==> config.mk <==
export PLATFORM = asap7
export DESIGN_NAME = ptp_b
export DESIGN_NICKNAME = d
export VERILOG_FILES = /design/src/rtl/ptp_pkg.sv /design/src/rtl/ptp_phase_timer.sv /design/src/rtl/ptp_b.sv
export SDC_FILE = /design/constraint.sdc
export NUM_CORES = 1
export LEC_CHECK = 0
export ABC_AREA = 1
export BUFFER_PORTS_ARGS = -buffer_cell BUFx2_ASAP7_75t_R
export CORE_MARGIN = 1
export CORE_UTILIZATION = 30
export CORNER = BC
export CTS_CLUSTER_DIAMETER = 8
export DETAILED_ROUTE_END_ITERATION = 10
export PLACE_DENSITY = 0.55
export SLEW_MARGIN = 20
export SYNTH_ARGS = -nofsm -noshare
export SYNTH_HDL_FRONTEND = slang
export SYNTH_SLANG_ARGS = --single-unit
==> constraint.sdc <==
# times in ps, capacitances in fF
create_clock -name clk_i -period 193 [get_ports clk_i]
set_clock_uncertainty 5 [all_clocks]
set_input_delay 19.3 -clock clk_i [delete_from_list [all_inputs] [get_ports clk_i]]
set_output_delay 19.3 -clock clk_i [all_outputs]
set_load 3 [all_outputs]
==> src/rtl/ptp_pkg.sv <==
// Shared widths, FSM state type and parameter helpers for the ptp word-to-byte link.
package ptp_pkg;

  localparam int unsigned BYTE_W         = 8;
  localparam int unsigned WORD_W         = 32;
  localparam int unsigned BYTES_PER_WORD = 4;

  typedef enum logic [1:0] {
    IDLE,
    SETUP,
    HIGH,
    GAP
  } ptp_tx_state_t;

  function automatic int unsigned max3(input int unsigned a,
                                       input int unsigned b,
                                       input int unsigned c);
    int unsigned m;
    m = a;
    if (b > m) m = b;
    if (c > m) m = c;
    return m;
  endfunction

endpackage

==> src/rtl/ptp_phase_timer.sv <==
// Loadable saturating down-counter; tc_o is high while the count sits at zero.
module ptp_phase_timer #(
  parameter int unsigned CNT_W = 2
) (
  input  logic             clk_i,
  input  logic             reset_i,
  input  logic             load_i,
  input  logic [CNT_W-1:0] load_val_i,
  output logic             tc_o
);

  logic [CNT_W-1:0] r_cnt;

  always_ff @(posedge clk_i or posedge reset_i) begin
    if (reset_i) begin
      r_cnt <= '0;
    end else if (load_i) begin
      r_cnt <= load_val_i;
    end else if (r_cnt != '0) begin
      r_cnt <= r_cnt - 1'b1;
    end
  end

  assign tc_o = (r_cnt == '0);

endmodule

==> src/rtl/ptp_b.sv <==
// Word-to-byte serialiser: one 32-bit word out as MSB-first strobed bytes,
// optionally followed by a commit strobe carrying 8'h00.
module ptp_b
  import ptp_pkg::*;
#(
  parameter int unsigned SETUP_CYCLES = 1,
  parameter int unsigned HIGH_CYCLES  = 1,
  parameter int unsigned GAP_CYCLES   = 1,
  parameter bit          COMMIT_EN    = 1'b1
) (
  input  logic              clk_i,
  input  logic              reset_i,
  input  logic [WORD_W-1:0] word_i,
  input  logic              load_i,
  output logic              ready_o,
  output logic [BYTE_W-1:0] byte_o,
  output logic              strobe_o,
  output logic              done_o
);

  localparam int unsigned MAX_CYC = max3(SETUP_CYCLES, HIGH_CYCLES, GAP_CYCLES);
  localparam int unsigned PHASE_W = $clog2(MAX_CYC) + 1;
  localparam int unsigned N_BYTES = BYTES_PER_WORD + (COMMIT_EN ? 1 : 0);
  localparam int unsigned BCNT_W  = 3;

  localparam logic [PHASE_W-1:0] SETUP_LD  = PHASE_W'(SETUP_CYCLES - 1);
  localparam logic [PHASE_W-1:0] HIGH_LD   = PHASE_W'(HIGH_CYCLES - 1);
  localparam logic [PHASE_W-1:0] GAP_LD    = PHASE_W'(GAP_CYCLES - 1);
  localparam logic [BCNT_W-1:0]  LAST_BYTE = BCNT_W'(N_BYTES - 1);

  if (SETUP_CYCLES == 0 || HIGH_CYCLES == 0 || GAP_CYCLES == 0) begin : g_bad_param
    $fatal(1, "ptp_b: SETUP_CYCLES, HIGH_CYCLES and GAP_CYCLES must all be >= 1");
  end

  ptp_tx_state_t       r_state;
  logic [WORD_W-1:0]   r_shift;
  logic [BCNT_W-1:0]   r_byte_cnt;
  logic                w_tmr_load;
  logic [PHASE_W-1:0]  w_tmr_val;
  logic                w_tmr_tc;

  assign ready_o = (r_state == IDLE);

  // Timer reload coincides with every state entry, so each phase lasts exactly its *_CYCLES.
  always_comb begin
    w_tmr_load = 1'b0;
    w_tmr_val  = SETUP_LD;
    case (r_state)
      IDLE: begin
        w_tmr_load = load_i;
        w_tmr_val  = SETUP_LD;
      end
      SETUP: begin
        w_tmr_load = w_tmr_tc;
        w_tmr_val  = HIGH_LD;
      end
      HIGH: begin
        w_tmr_load = w_tmr_tc;
        w_tmr_val  = GAP_LD;
      end
      GAP: begin
        w_tmr_load = w_tmr_tc && (r_byte_cnt != LAST_BYTE);
        w_tmr_val  = SETUP_LD;
      end
      default: begin
        w_tmr_load = 1'b0;
        w_tmr_val  = SETUP_LD;
      end
    endcase
  end

  ptp_phase_timer #(
    .CNT_W(PHASE_W)
  ) u_timer (
    .clk_i      (clk_i),
    .reset_i    (reset_i),
    .load_i     (w_tmr_load),
    .load_val_i (w_tmr_val),
    .tc_o       (w_tmr_tc)
  );

  always_ff @(posedge clk_i or posedge reset_i) begin
    if (reset_i) begin
      r_state    <= IDLE;
      r_shift    <= '0;
      r_byte_cnt <= '0;
      byte_o     <= '0;
      strobe_o   <= 1'b0;
      done_o     <= 1'b0;
    end else begin
      done_o <= 1'b0;
      case (r_state)
        IDLE: begin
          if (load_i) begin
            r_shift    <= word_i;
            r_byte_cnt <= '0;
            byte_o     <= word_i[WORD_W-1 -: BYTE_W];
            r_state    <= SETUP;
          end
        end
        SETUP: begin
          if (w_tmr_tc) begin
            strobe_o <= 1'b1;
            r_state  <= HIGH;
          end
        end
        HIGH: begin
          if (w_tmr_tc) begin
            strobe_o <= 1'b0;
            r_state  <= GAP;
          end
        end
        GAP: begin
          if (w_tmr_tc) begin
            if (r_byte_cnt == LAST_BYTE) begin
              byte_o  <= '0;
              done_o  <= 1'b1;
              r_state <= IDLE;
            end else begin
              // Zeros shifted in from the bottom become the commit byte after byte 3.
              r_shift    <= r_shift << BYTE_W;
              byte_o     <= r_shift[WORD_W-BYTE_W-1 -: BYTE_W];
              r_byte_cnt <= r_byte_cnt + 1'b1;
              r_state    <= SETUP;
            end
          end
        end
        default: r_state <= IDLE;
      endcase
    end
  end

endmodule

==> asap7_excerpts/config.mk <==
# Some lines of asap7/config.mk
# A value set with ?= is a default, which the design's own settings replace.
export DONT_USE_CELLS          = *x1p*_ASAP7* *xp*_ASAP7*
export DONT_USE_CELLS          += SDF* ICG*
export MIN_ROUTING_LAYER       ?= M2
export MIN_CLK_ROUTING_LAYER   ?= M4
export MAX_ROUTING_LAYER       ?= M7
==> asap7_excerpts/tech.lef <==
# Some lines of asap7/lef/asap7_tech_1x_201209.lef
LAYER M1
  TYPE ROUTING ;
  DIRECTION VERTICAL ;
  PITCH 0.036 ;
  WIDTH 0.018 ;
END M1
LAYER M2
  TYPE ROUTING ;
  DIRECTION HORIZONTAL ;
  WIDTH 0.018 ;
  PITCH 0.045 0.036 ;
END M2
LAYER M3
  TYPE ROUTING ;
  DIRECTION VERTICAL ;
  PITCH 0.036 ;
  WIDTH 0.018 ;
END M3
LAYER M4
  TYPE ROUTING ;
  DIRECTION HORIZONTAL ;
  PITCH 0.048 ;
  WIDTH 0.024 ;
END M4
LAYER M5
  TYPE ROUTING ;
  DIRECTION VERTICAL ;
  PITCH 0.048 ;
  WIDTH 0.024 ;
END M5
LAYER M6
  TYPE ROUTING ;
  DIRECTION HORIZONTAL ;
  PITCH 0.064 ;
  WIDTH 0.032 ;
END M6
LAYER M7
  TYPE ROUTING ;
  DIRECTION VERTICAL ;
  PITCH 0.064 ;
  WIDTH 0.032 ;
  TYPE ROUTING ;
  DIRECTION VERTICAL ;
END M7
# Some lines of asap7/lef/asap7sc7p5t_28_R_1x_220121a.lef
SITE asap7sc7p5t
  CLASS CORE ;
  SIZE 0.054 BY 0.270 ;
END asap7sc7p5t
==> asap7_excerpts/setRC.tcl <==
# Some lines of asap7/setRC.tcl
# kohm/um and fF/um, for estimates until the routed wires are extracted.
set_layer_rc -layer M2 -resistance 4.62311E-02 -capacitance 1.84542E-01
set_layer_rc -layer M3 -resistance 3.63251E-02 -capacitance 1.53955E-01
set_layer_rc -layer M4 -resistance 2.03083E-02 -capacitance 1.89434E-01
set_layer_rc -layer M5 -resistance 1.93005E-02 -capacitance 1.71593E-01
set_layer_rc -layer M6 -resistance 1.18619E-02 -capacitance 1.76146E-01
set_layer_rc -layer M7 -resistance 1.25311E-02 -capacitance 1.47030E-01
set_wire_rc -signal -resistance 3.23151E-02 -capacitance 1.73323E-01
set_wire_rc -clock -resistance 5.13971E-02 -capacitance 1.44549E-01
==> asap7_excerpts/cells.lib <==
/* Excerpt of the cell library that the flow read, with its values unchanged. It holds, for a
   selection of cell families, the type with the most total area after synthesis of the first run.
   It also covers part of the worst setup path after layout of the first run. Some of that path's
   arcs have their delay table, with only the index points near the path's slews and loads. Of an
   arc's conditions, only those that set its delay on the path are kept. The other tables are
   samples, cut to their first index points. All files have the units and conditions of the first.
   Everything else is left out. */
/* asap7/lib/NLDM/asap7sc7p5t_AO_RVT_FF_nldm_211120.lib.gz */
library (asap7sc7p5t_AO_RVT_FF_nldm_211120) {
  delay_model : table_lookup;
  capacitive_load_unit (1,ff);
  leakage_power_unit : "1pW";
  time_unit : "1ps";
  voltage_unit : "1V";
  nom_temperature : 0;
  nom_voltage : 0.77;
  operating_conditions (PVT_0P77V_0C) {
    process : 1;
    temperature : 0;
    voltage : 0.77;
  }
  lu_table_template (delay_template_7x7_x1) {
    variable_1 : input_net_transition;
    variable_2 : total_output_net_capacitance;
  }
  cell (AO21x1_ASAP7_75t_R) {
    area : 0.08748;
    pin (Y) {
      direction : output;
      function : "(A1 * A2) + (B)";
      timing () {
        related_pin : "B";
        timing_sense : positive_unate;
        timing_type : combinational;
        when : "(!A1 * A2)";
        cell_fall (delay_template_7x7_x1) {
          index_1 ("5, 10, 20, 40");
          index_2 ("0.72, 1.44");
          values ( \
            "14.9859, 17.1689", \
            "16.1007, 18.2854", \
            "18.1893, 20.3957", \
            "21.4145, 23.7052" \
          );
        }
      }
    }
    pin (A1) {
      direction : input;
      capacitance : 0.620008;
      rise_capacitance : 0.620008;
      fall_capacitance : 0.611597;
    }
    pin (A2) {
      direction : input;
      capacitance : 0.634173;
      rise_capacitance : 0.634173;
      fall_capacitance : 0.634001;
    }
    pin (B) {
      direction : input;
      capacitance : 0.634463;
      rise_capacitance : 0.626818;
      fall_capacitance : 0.634463;
    }
  }
}
/* asap7/lib/NLDM/asap7sc7p5t_INVBUF_RVT_FF_nldm_220122.lib.gz */
library (asap7sc7p5t_INVBUF_RVT_FF_nldm_211120) {
  lu_table_template (delay_template_7x7_x1) {
    variable_1 : input_net_transition;
    variable_2 : total_output_net_capacitance;
  }
  cell (BUFx6f_ASAP7_75t_R) {
    area : 0.1458;
    pin (Y) {
      direction : output;
      function : "A";
      timing () {
        related_pin : "A";
        timing_sense : positive_unate;
        timing_type : combinational;
        cell_rise (delay_template_7x7_x1) {
          index_1 ("20, 40");
          index_2 ("11.52, 23.04, 46.08, 92.16");
          values ( \
            "19.9247, 25.3504, 35.7968, 56.5456", \
            "23.5191, 28.9429, 39.4394, 60.216" \
          );
        }
      }
    }
    pin (A) {
      direction : input;
      capacitance : 1.33316;
      rise_capacitance : 1.33316;
      fall_capacitance : 1.32962;
    }
  }
}
/* asap7/lib/NLDM/asap7sc7p5t_OA_RVT_FF_nldm_211120.lib.gz */
library (asap7sc7p5t_OA_RVT_FF_nldm_211120) {
  lu_table_template (delay_template_7x7_x1) {
    variable_1 : input_net_transition;
    variable_2 : total_output_net_capacitance;
  }
  cell (OAI21x1_ASAP7_75t_R) {
    area : 0.11664;
    leakage_power () {
      value : 91.5746;
    }
    pin (Y) {
      direction : output;
      function : "(!A1 * !A2) + (!B)";
      timing () {
        related_pin : "A1";
        timing_sense : negative_unate;
        timing_type : combinational;
        cell_rise (delay_template_7x7_x1) {
          index_1 ("10, 20");
          index_2 ("0.72, 1.44");
          values ( \
            "9.12952, 11.0154", \
            "11.6419, 13.9745" \
          );
        }
      }
    }
    pin (A1) {
      direction : input;
      capacitance : 1.23921;
      rise_capacitance : 1.23921;
      fall_capacitance : 1.22492;
    }
    pin (A2) {
      direction : input;
      capacitance : 1.07892;
      rise_capacitance : 1.07761;
      fall_capacitance : 1.07892;
    }
    pin (B) {
      direction : input;
      capacitance : 1.37889;
      rise_capacitance : 1.37827;
      fall_capacitance : 1.37889;
    }
  }
}
/* asap7/lib/NLDM/asap7sc7p5t_SIMPLE_RVT_FF_nldm_211120.lib.gz */
library (asap7sc7p5t_SIMPLE_RVT_FF_nldm_250407) {
  lu_table_template (delay_template_7x7) {
    variable_1 : input_net_transition;
    variable_2 : total_output_net_capacitance;
  }
  cell (NAND2x1_ASAP7_75t_R) {
    area : 0.08748;
    cell_leakage_power : 73.0228;
    leakage_power () {
      value : 73.0228;
    }
    pin (Y) {
      direction : output;
      function : "(!A) + (!B)";
    }
    pin (A) {
      direction : input;
      capacitance : 1.07898;
      rise_capacitance : 1.07898;
      fall_capacitance : 1.04531;
    }
    pin (B) {
      direction : input;
      capacitance : 1.08055;
      rise_capacitance : 1.07894;
      fall_capacitance : 1.08055;
    }
  }
  cell (NOR2x1_ASAP7_75t_R) {
    area : 0.08748;
    cell_leakage_power : 45.8729;
    leakage_power () {
      value : 45.8729;
    }
    pin (Y) {
      direction : output;
      function : "(!A * !B)";
      timing () {
        related_pin : "B";
        timing_sense : negative_unate;
        timing_type : combinational;
        cell_fall (delay_template_7x7) {
          index_1 ("40, 80, 160");
          index_2 ("0.72, 1.44, 2.88");
          values ( \
            "11.1162, 14.5169, 20.0074", \
            "14.1667, 18.6409, 25.8586", \
            "18.2503, 24.149, 33.5791" \
          );
        }
      }
    }
    pin (A) {
      direction : input;
      capacitance : 1.08944;
      rise_capacitance : 1.05275;
      fall_capacitance : 1.08944;
    }
    pin (B) {
      direction : input;
      capacitance : 1.10419;
      rise_capacitance : 1.10419;
      fall_capacitance : 1.10223;
    }
  }
}
/* asap7/lib/NLDM/asap7sc7p5t_SEQ_RVT_FF_nldm_220123.lib */
library (asap7sc7p5t_SEQ_RVT_FF_nldm_220123) {
  lu_table_template (delay_template_7x7) {
    variable_1 : input_net_transition;
    variable_2 : total_output_net_capacitance;
  }
  power_lut_template (passive_power_template_7x1) {
    variable_1 : input_transition_time;
  }
  cell (DFFASRHQNx1_ASAP7_75t_R) {
    area : 0.37908;
    leakage_power () {
      value : 190.671;
    }
    pin (QN) {
      direction : output;
      function : "IQN";
      timing () {
        related_pin : "CLK";
        timing_sense : non_unate;
        timing_type : rising_edge;
        cell_fall (delay_template_7x7) {
          index_1 ("10, 20, 40");
          index_2 ("2.88, 5.76, 11.52");
          values ( \
            "48.2945, 57.9249, 73.4601", \
            "51.0991, 60.73, 76.2625", \
            "55.2367, 64.8754, 80.4174" \
          );
        }
      }
    }
    pin (CLK) {
      direction : input;
      capacitance : 0.503152;
      rise_capacitance : 0.503152;
      fall_capacitance : 0.502958;
      internal_power () {
        when : "(!D * !RESETN * !SETN * !QN)";
        rise_power (passive_power_template_7x1) {
          index_1 ("5, 10, 20");
          values ( \
            "0.3345, 0.32966, 0.324972" \
          );
        }
      }
    }
    pin (D) {
      direction : input;
      capacitance : 0.623429;
      rise_capacitance : 0.623429;
      fall_capacitance : 0.620511;
    }
    pin (RESETN) {
      direction : input;
      capacitance : 0.802909;
      rise_capacitance : 0.802909;
      fall_capacitance : 0.800303;
    }
    pin (SETN) {
      direction : input;
      capacitance : 1.16446;
      rise_capacitance : 1.16211;
      fall_capacitance : 1.16446;
    }
    ff (IQN,IQNN) {
      clear : "!SETN";
      clocked_on : "CLK";
      next_state : "!D";
      preset : "!RESETN";
    }
  }
}
* Use of the excerpt's cells after synthesis of the first run
** Instances and area
- DFFASRHQNx1 :: number 39, area 14.784 sq um
- OAI21x1 :: number 52, area 6.065 sq um
- NOR2x1 :: number 28, area 2.449 sq um
- NAND2x1 :: number 25, area 2.187 sq um
- AO21x1 :: number 24, area 2.100 sq um
- BUFx6f :: number 2, area 0.292 sq um
- types not in the excerpt (15) :: number 59, area 4.243 sq um
- total :: number 229, area 32.120 sq um

* Worst setup path after layout of the first run, arc by arc
With extracted wires. A load is pins plus wire; the timer also models wire resistance, so a delay can differ from the table's value at that load.
** Launch
- Kind :: register to register
- Launch clock arrival :: 39.4 ps
** Arcs
- DFFASRHQNx1 :: timing arc CLK -> QN, transitions rise -> fall, input wire delay 0.0 ps, input transition 26.9 ps, output load 5.02 fF, arc delay 59.5 ps, arrival at the output 98.9 ps
- NOR2x1 :: timing arc B -> Y, transitions fall -> rise, input wire delay 0.3 ps, input transition 39.0 ps, output load 4.89 fF, arc delay 26.9 ps, arrival at the output 126.0 ps
- BUFx6f :: timing arc A -> Y, transitions rise -> rise, input wire delay 0.4 ps, input transition 38.7 ps, output load 33.46 fF, arc delay 29.8 ps, arrival at the output 156.2 ps
- NOR2x1 :: timing arc B -> Y, transitions rise -> fall, input wire delay 9.0 ps, input transition 49.1 ps, output load 0.88 fF, arc delay 12.6 ps, arrival at the output 177.8 ps
- AO21x1 :: timing arc B -> Y, transitions fall -> fall, input wire delay 0.1 ps, input transition 14.5 ps, output load 1.30 fF, arc delay 18.8 ps, arrival at the output 196.7 ps
- OAI21x1 :: timing arc A1 -> Y, transitions fall -> rise, input wire delay 0.1 ps, input transition 10.8 ps, output load 0.72 fF, arc delay 9.3 ps, arrival at the output 206.1 ps
** At the end point
- Arrival time :: 206.1 ps
- Data required time :: 214.5 ps
- Setup slack :: 8.4 ps

==> impl_metrics.toml, run 1 <==
[global_route]
overflow = 0
grt_pass1_vias = 2294
grt_pass1_wl_um = 985
grt_max_degree = 40
grtUsageTotal = 0.0497

[placement]
numPortBuffers = 45
place_congestion = 0.524
dpl_worst_slack_ps = 13.1
place_hpwl_um = 442
dpl.cell_count = 390
place_area_sq_um = 39.8

[final_layout]
antennaDiodeCount = 0
area_growth_pct = 36.2
fill_cells = 555
regArea_sq_um = 14.8
multi_input_area_sq_um = 14.6
layout-drive-gt1-share = 0.332
finalNonFillerCells = 441
final_cell_area_sq_um = 43.8
final_util = 0.413
nNetsFinal = 399

[worst_setup_path]
critPathMaxFanout = 33
crit_path_end_kind = "flop"
start_kind = "flop"
cp_data_arrival_time_ps = 206
worstSetupPathType = "flop to flop"
critPathRequiredTime_ps = 215

[job]
maxCapViolCount = 0

[timing]
fin_ws_ps = 8.38
hold_ws_ps = 3.52
fmax_mhz = 5420
slew_violations = 0
fin_crit_sh = 0.957
hold_viol_final = 0
rsz0062_at_grt = "no"
tns_ps = 0
setup_viol = 0
relSlewSlack = 0.720
worst_pin_slew_ps = 89.6
period_needed_ps = 185

[die]
initial_core_util = 0.304
die_area_sq_um = 152
pin_count = 46
coreArea_sq_um = 106
rows = 38
die_height_um = 12.3
fp.dieW_um = 12.3

[logic_synthesis]
synth_top_area_frac = 0.460
ys_seq_area_frac = 0.460
syn_inst = 229
synth.yosys.warnings = 1
ys_ff_latch = 39
synth_largest_area_cell = "DFFASRHQNx1"
synth.area.top_cells = "DFFASRHQNx1, OAI21x1, NOR2x1"
syn_area_per_cell_sq_um = 0.140
synth_cell_types = 21
synth_area_sq_um = 32.1

[route]
drtIter0Drc = 44
wire_per_inst_um = 1.32
viasPerCell = 5.08
wirelength_um = 582
route.vias.total = 2241
ant_nets = 0
route.detailed.drc = 0
dr.pass1.iters = 4

[pwr]
peakVddDrop_uv = 14700
p_total_mw = 2.13
power_density_mw_per_mm2 = 48700
p_leak_nw = 19.8

[cts]
cts_tree = "built"
clockRootBuffer = "BUFx2"
clockBufferDepth = 2
clk_latency_ps = 39
htree_levels = 2
cts.sink_count = 39
cts-buffers-inserted = 5
path_clk_slew_ps = 27

[run_status]
outcome = "finished clean"

[worst_hold_path]
hp-class = "input port to flop"
[layout by cell type (no fill, tap or decap), types with 2 or more instances in the layout]
cell and n:
BUFx2 92, AO21x1 24, OAI21x1 52, BUFx6f 7
INVx1 33, OA21x2 3, TIEHIx1 39, NAND2x1 25
NOR2x1 28, DFFASRHQNx1 39, INVx3 2, BUFx3 8
NAND2x2 2, NAND3x1 3
[worst max-delay path, stage by stage, from the launching register on]
cell and delay, ps:
DFFASRHQNx1 59, NOR2x1 27, BUFx6f 30, NOR2x1 13, AO21x1 19, OAI21x1 9
[worst paths after layout]
path / startpoint / to / slack [ps] / cells past startpoint
worst max-delay path: r_state[0] / byte_o[3] / 8 / 5
worst min-delay path: load_i / r_state[0] / 4 / 4
worst max register to register: r_state[0] / byte_o[3] / 8 / 5
worst min register to register: r_shift[3] / r_shift[3] / 33 / 1
max in group asynchronous: reset_i / byte_o[0] / 149 / 4
min in group asynchronous: reset_i / strobe_o / 11 / 4
[metal layers]
metal	global-route usage	up-vias	wire, um
M7	0	-	0
M6	0	0	0
M5	0.0148	0	21
M4	0.0220	24	44
M3	0.105	78	293
M2	0.101	1186	223
M1	-	953	-
[final cells by class]
| type | instances | area share |
|---|---|---|
| clock buffers | 7 | 0.0177 |
| clock inverters | 1 | 0.00167 |
| inverters | 35 | 0.0360 |
| multi-input cells | 142 | 0.333 |
| flip-flops and latches | 39 | 0.338 |
| well taps | 76 | 0.0506 |
| tie cells | 39 | 0.0390 |
| repair buffers | 102 | 0.184 |
[registers in the layout, summed over array words and instances (netlist names)]
name,cells
r_byte_cnt,3
done_o,1
strobe_o,1
byte_o,8
r_shift,24
r_state,2
[power breakdown]
group	switching [mW]	leakage [nW]	internal (mW)
combinational	0.807	14.8	0.518
sequential	0.0908	4.39	0.520
clock	0.102	0.647	0.0963
[cell families after synthesis]
group           synth area share
buf+inv                   0.0849
flops                      0.460
fa+ha+maj                0.00409
xor+xnor                 0.00999
compound gates             0.264
simple gates               0.176
other cells              0.00136
[synthesized netlist by cell type (all sizes together)]
library cell and number:
AO21 24, BUF 12, DFFASRHQN 39, INV 35
MAJ 1, NAND2 27, NAND3 3, NOR2 29
OA21 3, OAI21 52, OR3 1, TIEHI 1
XNOR2 1, XOR2 1
[what timing repair did]
item | in CTS | in global routing
setup buffers | 0 | 1
resized for setup | 0 | 0
endpoints found under the hold margin | 33 | 1
setup endpoints to repair | 0 | 4
hold buffers | 41 | 1
Power figures use the tool's default switching activity.
==> inputs of run 2 (changes only) <==
Settings changed: CORE_UTILIZATION 30 to 36, CTS_CLUSTER_DIAMETER 8 to 10, PLACE_DENSITY 0.55 to 0.62.
==> impl_metrics.toml, run 2 (same netlist as run 1, synthesis figures left out) <==
[global_route]
overflow = 0
grt_pass1_wl_um = 951
grtUsageTotal = 0.0548
grt_pass1_vias = 2232
grt_max_degree = 40

[placement]
place_congestion = 0.517
place_hpwl_um = 412
numPortBuffers = 45
place_area_sq_um = 39.4

[final_layout]
final_cell_mix = "BUFx2, OAI21x1, DFFASRHQNx1, TIEHIx1, INVx1"
multi_input_area_sq_um = 14.6
largest_register = "r_shift"
area_growth_pct = 34.8
antennaDiodeCount = 0
layout_commonest_cell = "BUFx2"
fill_cells = 480
layout-drive-gt1-share = 0.332
largest_register_ffs = 24
final_util = 0.502
nNetsFinal = 399
final_cell_area_sq_um = 43.3
top_regs = "r_shift (24), byte_o (8), r_byte_cnt (3)"
regArea_sq_um = 14.8

[route]
wire_per_inst_um = 1.25
ant_nets = 0
route.vias.total = 2253
dr.pass1.iters = 3
route.detailed.drc = 0
wirelength_um = 543
viasPerCell = 5.20
drtIter0Drc = 46

[timing]
period_needed_ps = 184
hold_viol_final = 0
setup_viol = 0
tns_ps = 0
fmax_mhz = 5440
slew_violations = 0
fin_crit_sh = 0.952
rsz0062_at_grt = "no"
relSlewSlack = 0.709
worst_pin_slew_ps = 93.2

[cts]
cts_tree = "built"
clk_latency_ps = 39
cts.sink_count = 39
clockBufferDepth = 2
cts-buffers-inserted = 5
clockRootBuffer = "BUFx2"
path_clk_slew_ps = 26
htree_levels = 2
post_cts_resized = 0

[pwr]
p_leak_nw = 19.5
pwr-share-comb = 0.623
power_density_mw_per_mm2 = 48500
power_switching_uw = 983
internal_power_mw = 1.12
power_frac_clock = 0.086
p_sw_frac = 0.469
peakVddDrop_uv = 13000
pwr-share-seq = 0.291

[worst_setup_path]
critPathRequiredTime_ps = 214
crit_path_end_kind = "flop"
crit_path_max_incr_delay_ps = 61
cp_data_arrival_time_ps = 205
worstPathCellList = "BUFx3, XNOR2x2, NAND2x2, BUFx6f, NAND2x1, OAI21x1"
critPathMaxFanout = 18
worstSetupPathType = "flop to flop"
slowest_stage = "DFFASRHQNx1"
start_kind = "flop"

[die]
die_area_sq_um = 131
rows = 34
coreArea_sq_um = 86.3
die_height_um = 11.4
fp.dieW_um = 11.4
pin_count = 46
initial_core_util = 0.372

[run_status]
outcome = "finished clean"

[worst_hold_path]
hp-class = "input port to flop"

[job]
maxCapViolCount = 0
## run 2: cell types whose count changed in the layout (fill, tap and decap cells not counted), sizes merged
cell / change
INV: -1
BUF: +1
## run 2: final timing paths
check	start	end	slack (ps)	cells after the start
worst max-delay path	r_state[1]	byte_o[1]	9	6
worst min-delay path	load_i	r_state[0]	4	4
worst max register to register	r_state[1]	byte_o[1]	9	6
worst min register to register	r_shift[6]	r_shift[6]	33	1
max in group asynchronous	reset_i	done_o	146	4
min in group asynchronous	reset_i	r_shift[5]	10	4
## run 2: metrics by stage
step                      cells  setup slack, ps  power [mW]  hold WS, ps
final                       433             9.28        2.10         4.04
after global routing        433             2.14        2.20         2.81
after CTS                   431             3.64        2.11        0.124
after detailed placement    382             12.6        1.92         29.9
after global placement      382             13.2        1.91         29.7
after floorplan             267             14.1        1.73         16.8
## run 2: critical path: cells and delay by family, from the launching register on
kind,cells,cell delay [ps]
DFF,1,61
xor gates and xnor gates,1,27
AOI/OAI and AO/OA,1,7
and+or+nand+nor,2,23
buffers and inverters,2,43
## run 2: power by group through the flow
stage | logic (mW) | clock network, mW | registers (mW)
floorplan | 1.13 | 0 | 0.604
global placement | 1.29 | 0 | 0.623
detailed placement | 1.29 | 0 | 0.625
CTS | 1.31 | 0.183 | 0.615
global route | 1.39 | 0.192 | 0.623
finish | 1.31 | 0.180 | 0.611
## run 2: per-layer routing
| metal | up-vias | wire [um] | global-route usage |
|---|---|---|---|
| M6 | 0 | 0 | 0 |
| M7 | - | 0 | 0 |
| M5 | 0 | 23 | 0.0258 |
| M4 | 21 | 33 | 0.0162 |
| M1 | 953 | - | - |
| M2 | 1210 | 221 | 0.118 |
| M3 | 69 | 265 | 0.109 |
## run 2: layout make-up
cell class,count,share of cell area
Sequential cell,39,0.341
Tap cell,68,0.0458
Timing Repair Buffer,102,0.184
Inverter,35,0.0364
Tie cell,39,0.0394
Multi-Input combinational cell,142,0.336
Clock buffer,8,0.0172
## run 2: repair_timing
action	in CTS	in global routing
setup buffers	0	1
setup endpoints to repair	0	5
hold buffers	41	1
hold endpoints to repair	35	1
